File: config.mk
export PLATFORM = asap7
export DESIGN_NAME = set_assoc_cache
export DESIGN_NICKNAME = d
export VERILOG_FILES = /design/src/rtl/set_assoc_cache.sv
export SDC_FILE = /design/constraint.sdc
export NUM_CORES = 2
export LEC_CHECK = 0
export ABC_AREA = 1
export BUFFER_PORTS_ARGS = -buffer_cell BUFx2_ASAP7_75t_R
export CORE_MARGIN = 1.2
export CORE_UTILIZATION = 35
export CORNER = WC
export CTS_BUF_LIST = BUFx4_ASAP7_75t_R BUFx8_ASAP7_75t_R
export CTS_CLUSTER_DIAMETER = 15
export DETAILED_ROUTE_END_ITERATION = 7
export PLACE_DENSITY_LB_ADDON = 0.1
export SYNTH_ARGS = -nofsm -noshare
export SYNTH_HDL_FRONTEND = slang
export SYNTH_SLANG_ARGS = --single-unit
File: constraint.sdc
# times in ps, capacitances in fF
create_clock -name clk -period 990 [get_ports clk]
set_clock_uncertainty 10 [all_clocks]
set_input_delay 148.5 -clock clk [delete_from_list [all_inputs] [get_ports clk]]
set_output_delay 148.5 -clock clk [all_outputs]
set_load 10 [all_outputs]
File: src/rtl/set_assoc_cache.sv
`default_nettype none
// ============================================================================
// Module   : set_assoc_cache
// Brief    : N-way set-associative write-back/write-allocate cache with true
//            per-set LRU and a registered writeback/fill miss sequencer.
// Revision : 1.0 - initial release
// ============================================================================
module set_assoc_cache #(
  parameter int ADDRESS_WIDTH = 32,
  parameter int WORD_WIDTH    = 32,
  parameter int LINE_SIZE     = 128,
  parameter int NUM_SETS      = 4,
  parameter int NUM_WAYS      = 2
) (
  input  logic                     clk,
  input  logic                     reset,
  input  logic                     access,
  input  logic [ADDRESS_WIDTH-1:0] address,
  input  logic [WORD_WIDTH-1:0]    data_in,
  input  logic                     op,
  input  logic                     byte_op,
  output logic [WORD_WIDTH-1:0]    data_out,
  output logic                     data_ready,
  output logic                     busy,
  output logic                     mem_enable,
  output logic                     mem_op,
  output logic [ADDRESS_WIDTH-1:0] mem_address,
  output logic [LINE_SIZE-1:0]     mem_data_in,
  input  logic [LINE_SIZE-1:0]     mem_data_out,
  input  logic                     mem_data_ready,
  input  logic                     memory_in_use
);

  localparam int c_offset_w       = $clog2(LINE_SIZE/8);
  localparam int c_bytes_per_word = WORD_WIDTH/8;
  localparam int c_idx_bits       = $clog2(NUM_SETS);
  localparam int c_set_w          = (c_idx_bits > 0) ? c_idx_bits : 1;
  localparam int c_way_w          = (NUM_WAYS > 1) ? $clog2(NUM_WAYS) : 1;
  localparam int c_tag_w          = ADDRESS_WIDTH - c_offset_w - c_idx_bits;

  typedef enum logic [1:0] {
    S_IDLE      = 2'd0,
    S_WRITEBACK = 2'd1,
    S_FILL      = 2'd2,
    S_RESPOND   = 2'd3
  } state_t;

  state_t r_state, w_state_nxt;

  logic [c_tag_w-1:0]   r_tag   [NUM_SETS][NUM_WAYS];
  logic [LINE_SIZE-1:0] r_line  [NUM_SETS][NUM_WAYS];
  logic                 r_valid [NUM_SETS][NUM_WAYS];
  logic                 r_dirty [NUM_SETS][NUM_WAYS];
  logic [c_way_w-1:0]   r_age   [NUM_SETS][NUM_WAYS];

  logic [ADDRESS_WIDTH-1:0] r_addr;
  logic [WORD_WIDTH-1:0]    r_wdata;
  logic                     r_op, r_byte_op;
  logic [c_way_w-1:0]       r_victim;

  logic [WORD_WIDTH-1:0]    r_data_out, w_data_out_nxt;
  logic                     r_data_ready, w_data_ready_nxt;
  logic                     r_busy, w_busy_nxt;
  logic                     r_mem_enable, w_mem_enable_nxt;
  logic                     r_mem_op, w_mem_op_nxt;
  logic [ADDRESS_WIDTH-1:0] r_mem_address, w_mem_address_nxt;
  logic [LINE_SIZE-1:0]     r_mem_data_in, w_mem_data_in_nxt;

  logic [c_set_w-1:0]       w_idx, w_lat_idx;
  logic [c_tag_w-1:0]       w_tag, w_lat_tag;
  logic [ADDRESS_WIDTH-1:0] w_wb_addr, w_line_addr, w_lat_line_addr;
  logic                     w_hit, w_victim_dirty;
  logic [c_way_w-1:0]       w_hit_way, w_victim;

  logic                     w_in_idle, w_hit_evt, w_wb_done, w_fill_done, w_update;
  logic [c_set_w-1:0]       w_acc_set;
  logic [c_way_w-1:0]       w_acc_way;
  logic [LINE_SIZE-1:0]     w_src_line, w_new_line;
  logic [c_offset_w-1:0]    w_src_off;
  logic                     w_src_read, w_src_byte;
  logic [WORD_WIDTH-1:0]    w_src_wdata, w_rdata;

  function automatic logic [WORD_WIDTH-1:0] f_read(input logic [LINE_SIZE-1:0]  line,
                                                   input logic [c_offset_w-1:0] off,
                                                   input logic                  is_byte);
    int wi, bi;
    logic [WORD_WIDTH-1:0] word;
    wi   = int'(off) / c_bytes_per_word;
    bi   = int'(off) % c_bytes_per_word;
    word = line[wi*WORD_WIDTH +: WORD_WIDTH];
    if (is_byte) f_read = WORD_WIDTH'(word[bi*8 +: 8]);
    else         f_read = word;
  endfunction

  function automatic logic [LINE_SIZE-1:0] f_merge(input logic [LINE_SIZE-1:0]  line,
                                                   input logic [c_offset_w-1:0] off,
                                                   input logic                  is_byte,
                                                   input logic [WORD_WIDTH-1:0] wdata);
    int wi, bi;
    logic [LINE_SIZE-1:0] line_n;
    wi     = int'(off) / c_bytes_per_word;
    bi     = int'(off) % c_bytes_per_word;
    line_n = line;
    if (is_byte) line_n[wi*WORD_WIDTH + bi*8 +: 8] = wdata[7:0];
    else         line_n[wi*WORD_WIDTH +: WORD_WIDTH] = wdata;
    f_merge = line_n;
  endfunction

  generate
    if (c_idx_bits > 0) begin : g_idx
      assign w_idx     = address[c_offset_w +: c_idx_bits];
      assign w_lat_idx = r_addr[c_offset_w +: c_idx_bits];
    end else begin : g_no_idx
      assign w_idx     = 1'b0;
      assign w_lat_idx = 1'b0;
    end
  endgenerate

  assign w_tag           = address[ADDRESS_WIDTH-1 -: c_tag_w];
  assign w_lat_tag       = r_addr[ADDRESS_WIDTH-1 -: c_tag_w];
  assign w_line_addr     = {address[ADDRESS_WIDTH-1:c_offset_w], {c_offset_w{1'b0}}};
  assign w_lat_line_addr = {r_addr[ADDRESS_WIDTH-1:c_offset_w], {c_offset_w{1'b0}}};
  assign w_wb_addr       = (ADDRESS_WIDTH'(r_tag[w_idx][w_victim]) << (c_offset_w + c_idx_bits))
                         | (ADDRESS_WIDTH'(w_idx) << c_offset_w);

  // Victim: lowest-numbered invalid way wins over the age-0 (least recent) way.
  always_comb begin
    w_hit     = 1'b0;
    w_hit_way = '0;
    w_victim  = '0;
    for (int w = 0; w < NUM_WAYS; w++) begin
      if (r_valid[w_idx][w] && (r_tag[w_idx][w] == w_tag)) begin
        w_hit     = 1'b1;
        w_hit_way = c_way_w'(w);
      end
    end
    for (int w = NUM_WAYS-1; w >= 0; w--)
      if (r_age[w_idx][w] == '0) w_victim = c_way_w'(w);
    for (int w = NUM_WAYS-1; w >= 0; w--)
      if (!r_valid[w_idx][w]) w_victim = c_way_w'(w);
  end

  assign w_victim_dirty = r_valid[w_idx][w_victim] && r_dirty[w_idx][w_victim];

  // One datapath serves both a hit in IDLE and the line arriving at fill completion.
  assign w_in_idle   = (r_state == S_IDLE);
  assign w_acc_set   = w_in_idle ? w_idx : w_lat_idx;
  assign w_acc_way   = w_in_idle ? w_hit_way : r_victim;
  assign w_src_line  = w_in_idle ? r_line[w_idx][w_hit_way] : mem_data_out;
  assign w_src_off   = w_in_idle ? address[c_offset_w-1:0] : r_addr[c_offset_w-1:0];
  assign w_src_read  = w_in_idle ? op : r_op;
  assign w_src_byte  = w_in_idle ? byte_op : r_byte_op;
  assign w_src_wdata = w_in_idle ? data_in : r_wdata;
  assign w_rdata     = f_read(w_src_line, w_src_off, w_src_byte);
  assign w_new_line  = w_src_read ? w_src_line : f_merge(w_src_line, w_src_off, w_src_byte, w_src_wdata);

  assign w_hit_evt   = w_in_idle && access && w_hit;
  assign w_wb_done   = (r_state == S_WRITEBACK) && r_mem_enable && mem_data_ready;
  assign w_fill_done = (r_state == S_FILL) && r_mem_enable && mem_data_ready;
  assign w_update    = w_hit_evt || w_fill_done;

  always_comb begin
    w_state_nxt       = r_state;
    w_busy_nxt        = r_busy;
    w_data_ready_nxt  = 1'b0;
    w_data_out_nxt    = r_data_out;
    w_mem_enable_nxt  = r_mem_enable;
    w_mem_op_nxt      = r_mem_op;
    w_mem_address_nxt = r_mem_address;
    w_mem_data_in_nxt = r_mem_data_in;
    case (r_state)
      S_IDLE: begin
        if (access) begin
          w_busy_nxt = 1'b1;
          if (w_hit) begin
            w_state_nxt      = S_RESPOND;
            w_data_ready_nxt = 1'b1;
            if (op) w_data_out_nxt = w_rdata;
          end else begin
            w_mem_enable_nxt = !memory_in_use;
            if (w_victim_dirty) begin
              w_state_nxt       = S_WRITEBACK;
              w_mem_op_nxt      = 1'b1;
              w_mem_address_nxt = w_wb_addr;
              w_mem_data_in_nxt = r_line[w_idx][w_victim];
            end else begin
              w_state_nxt       = S_FILL;
              w_mem_op_nxt      = 1'b0;
              w_mem_address_nxt = w_line_addr;
            end
          end
        end
      end
      S_WRITEBACK: begin
        if (w_wb_done) begin
          w_state_nxt       = S_FILL;
          w_mem_op_nxt      = 1'b0;
          w_mem_address_nxt = w_lat_line_addr;
          w_mem_enable_nxt  = !memory_in_use;
        end else if (!r_mem_enable && !memory_in_use) begin
          w_mem_enable_nxt = 1'b1;
        end
      end
      S_FILL: begin
        if (w_fill_done) begin
          w_state_nxt      = S_RESPOND;
          w_mem_enable_nxt = 1'b0;
          w_data_ready_nxt = 1'b1;
          if (r_op) w_data_out_nxt = w_rdata;
        end else if (!r_mem_enable && !memory_in_use) begin
          w_mem_enable_nxt = 1'b1;
        end
      end
      S_RESPOND: begin
        w_state_nxt = S_IDLE;
        w_busy_nxt  = 1'b0;
      end
      default: w_state_nxt = S_IDLE;
    endcase
  end

  always_ff @(posedge clk or negedge reset) begin
    if (!reset) begin
      r_state       <= S_IDLE;
      r_addr        <= '0;
      r_wdata       <= '0;
      r_op          <= 1'b0;
      r_byte_op     <= 1'b0;
      r_victim      <= '0;
      r_data_out    <= '0;
      r_data_ready  <= 1'b0;
      r_busy        <= 1'b0;
      r_mem_enable  <= 1'b0;
      r_mem_op      <= 1'b0;
      r_mem_address <= '0;
      r_mem_data_in <= '0;
    end else begin
      r_state       <= w_state_nxt;
      r_data_out    <= w_data_out_nxt;
      r_data_ready  <= w_data_ready_nxt;
      r_busy        <= w_busy_nxt;
      r_mem_enable  <= w_mem_enable_nxt;
      r_mem_op      <= w_mem_op_nxt;
      r_mem_address <= w_mem_address_nxt;
      r_mem_data_in <= w_mem_data_in_nxt;
      if (w_in_idle && access) begin
        r_addr    <= address;
        r_wdata   <= data_in;
        r_op      <= op;
        r_byte_op <= byte_op;
        r_victim  <= w_victim;
      end
    end
  end

  always_ff @(posedge clk) begin
    if (w_update)    r_line[w_acc_set][w_acc_way] <= w_new_line;
    if (w_fill_done) r_tag[w_lat_idx][r_victim]   <= w_lat_tag;
  end

  always_ff @(posedge clk or negedge reset) begin
    if (!reset) begin
      for (int s = 0; s < NUM_SETS; s++) begin
        for (int w = 0; w < NUM_WAYS; w++) begin
          r_valid[s][w] <= 1'b0;
          r_dirty[s][w] <= 1'b0;
          r_age[s][w]   <= c_way_w'(w);
        end
      end
    end else begin
      if (w_wb_done) r_dirty[w_lat_idx][r_victim] <= 1'b0;
      if (w_update) begin
        r_valid[w_acc_set][w_acc_way] <= 1'b1;
        if (!w_src_read)      r_dirty[w_acc_set][w_acc_way] <= 1'b1;
        else if (w_fill_done) r_dirty[w_acc_set][w_acc_way] <= 1'b0;
        for (int w = 0; w < NUM_WAYS; w++) begin
          if (c_way_w'(w) == w_acc_way)
            r_age[w_acc_set][w] <= c_way_w'(NUM_WAYS-1);
          else if (r_age[w_acc_set][w] > r_age[w_acc_set][w_acc_way])
            r_age[w_acc_set][w] <= r_age[w_acc_set][w] - c_way_w'(1);
        end
      end
    end
  end

  assign data_out    = r_data_out;
  assign data_ready  = r_data_ready;
  assign busy        = r_busy;
  assign mem_enable  = r_mem_enable;
  assign mem_op      = r_mem_op;
  assign mem_address = r_mem_address;
  assign mem_data_in = r_mem_data_in;

endmodule
`default_nettype wire

==> results.toml <==
[outcome]
outcome = "completed"

[finish]
final_common_cell = "AO21x1"
final_cell_mix = "1826 x AO21x1, 1429 x NAND2x1, 1423 x OAI21x1"
nets = 10930
layout-drive-gt1-share_pct = 17.11
syn_to_final_growth_pct = 10.04
diodes = 0

[detailed_routing]
routed-wl-m3_mm = 20.54
drt-m2-wl_mm = 17.01
drtIter0Drc = 1752
vias_per_cell = 8.418
vias = 97240
wl_per_cell_um = 3.730
wl_m4_mm = 4.225
drc = 0
firstDrtPassIters = 4
routed.top_layer = "M6"
drt-total-wl_mm = 43.09
ant_nets = 0

[yosys]
yosys_warnings = 1
seq_area_frac_synth_pct = 37.97
syn-cell-area_um2 = 1231
ys_ff_latch = 1517
syn-instance-count = 9967
avgSynthCellArea_um2 = 0.1235
synth_top_area_share_pct = 29.19
synth_top_area_cell = "DFFHQNx1"
synth_cell_types = 41
synthArstFlopShare_pct = 18.79
synth_flop_cell = "DFFHQNx1"
synth_top_cells_by_area = "DFFHQNx1 29%, OAI21x1 13%, AO21x1 13%"

[power]
ir_worst_vdd_mv = 2.385
clockPowerShare_pct = 14.8
powerDensity_nw_per_um2 = 6748
p_leak_uw = 14.93
internal_power_uw = 5025
pwr-share-comb_pct = 53.6
seqPwrFrac_pct = 31.6
switchingPower_uw = 4098
swShare_pct = 44.85

[floorplan]
row_count = 219
dieWidth_um = 61.70
dieHeight_um = 61.70
ios = 395
die-area_um2 = 3807
core-area_um2 = 3503
start_util_pct = 35.13

[sta]
relSlewSlack_pct = 2.102
fmax_ghz = 1.064
fin_crit_sh_pct = 94.97
worst_pin_slew_ps = 313.3
setup_tns_ps = 0
rsz0062_at_grt = "no"
report.final.setup_viol = 0
slew_viol_final = 0
period_needed_ps = 940.2
hold_viol = 0
hold-worst-slack_ps = 22.31

[place]
portBuffers = 390
gp_congestion = 0.6391
dpl.hpwl_mm = 30.94

[critical_path]
critPathCaptureType = "register"
crit_path_max_fanout = 25
worst_setup_path_start_kind = "register"
worstPathArrival_ps = 1101
path_class = "reg2reg"
crit_required_ps = 1151

[min_path]
hold_class = "in2async"

[cts]
cts_tree = "done"
clkTransAtPathRegs_ps = 22
clkSinkCount = 1517
htree_levels = 4
cts_setup_buffers = 0
cts_buffers = 207
worst_skew_pair.late_latency_ps = 193
clk_path_buf_depth = 4
cts_root_buffer = "BUFx8"

[grt]
grt_pass1_wl_mm = 59.06
grt_pass1_vias = 82390
grt-ovfl-total = 0
grt_max_degree = 79
track_usage_pct = 13.02

[flow_run]
cap_viol_max_count = 0
[metal layers]
metal	vias to the layer above	GRT usage (%)
M7	-	0
M6	0	0.1136
M5	10	2.467
M4	827	3.874
M3	5942	26.20
M2	56150	30.84
M1	34320	-
[kinds of logic after synthesis]
logic type / synth area share, %
DFF: 37.97
xor gates and xnor gates: 0.2085
and+or+nand+nor: 18.23
other: 0.007108
buffers and inverters: 8.761
AOI/OAI and AO/OA: 34.82
[stage by stage]
step	cell area (um^2)	worst slack [ps]	instances	utilization [%]	total power [uW]
after global placement	1290	-32.22	11060	36.82	7763
after global routing	1354	22.05	11550	38.66	9425
final	1354	49.80	11550	38.66	9138
after floorplan	1243	172.0	10250	-	6634
after detailed placement	1290	-21.64	11060	36.82	7786
after CTS	1354	33.08	11550	38.66	9127
[registers in the layout (all words and copies together), names as in the netlist, 28 cells and up]
name / flops
r_wdata: 32
data_out: 32
r_line: 1024
mem_data_in: 128
r_tag: 208
mem_address: 28
r_addr: 32
[synthesized netlist by cell type, types with 3 or more instances]
cell,instances
BUFx6f,4
NAND2x2,9
OR5x1,8
AOI211x1,35
OAI22x1,5
AO21x1,1828
XOR2x2,16
AO32x1,146
OA211x2,7
NAND2x1,1429
BUFx5,6
OR4x1,4
DFFHQNx1,1232
AO221x1,5
BUFx3,145
AND3x1,90
INVx1,949
NAND3x1,29
OA22x2,41
AND4x1,5
INVx2,3
AND2x2,98
NOR3x1,6
AO22x1,16
AOI21x1,348
OR3x1,83
OAI21x1,1423
OA21x2,190
DFFASRHQNx1,285
AOI22x1,56
NOR2x1,758
BUFx2,671
AOI221x1,5
BUFx4f,25
[critical path, stage by stage, from the launching register on]
cell	delay, ps
DFFASRHQNx1	135
NAND2x2	48
INVx4	44
NOR2x1	24
AO21x1	95
NOR2x2	70
INVx1	40
OA21x2	41
AO21x1	93
NOR2x1	82
AO32x1	83
AOI21x1	92
OAI21x1	32
[power groups by stage]
| stage | registers (uW) | clock network (uW) | logic [uW] |
|---|---|---|---|
| after floorplan | 2880 | 0 | 3750 |
| after global placement | 2940 | 0 | 4830 |
| after detailed placement | 2940 | 0 | 4850 |
| after CTS | 2890 | 1370 | 4870 |
| after global routing | 2920 | 1420 | 5080 |
| final | 2890 | 1350 | 4890 |
[layout make-up]
type	instances	area [um^2]
Tie cell	289	12.64
Timing Repair Buffer	1116	101.9
Tap cell	659	19.22
Inverter	953	42.18
Clock inverter	48	3.878
Fill cell	17630	2149
Sequential cell	1517	467.3
Clock buffer	327	51.60
Multi-Input combinational cell	6643	655.5
[repair_timing]
action	in CTS	in global routing
hold buffers	122	0
hold endpoints to repair	86	0
setup endpoints to repair	0	53
[path summary, 6_finish.rpt]
check | start | slack, ps | end | cells past startpoint
max | r_state[0] | 50 | r_line[1][17] | 12
min | reset | 22 | r_addr[21] | 3
max reg2reg | r_state[0] | 50 | r_line[1][17] | 12
min reg2reg | r_line[0][253] | 67 | r_line[0][253] | 1
max in group asynchronous | reset | 746 | data_out[23] | 4
min in group clk | data_in[11] | 26 | r_wdata[11] | 3
(Power assumes the default switching activity.)
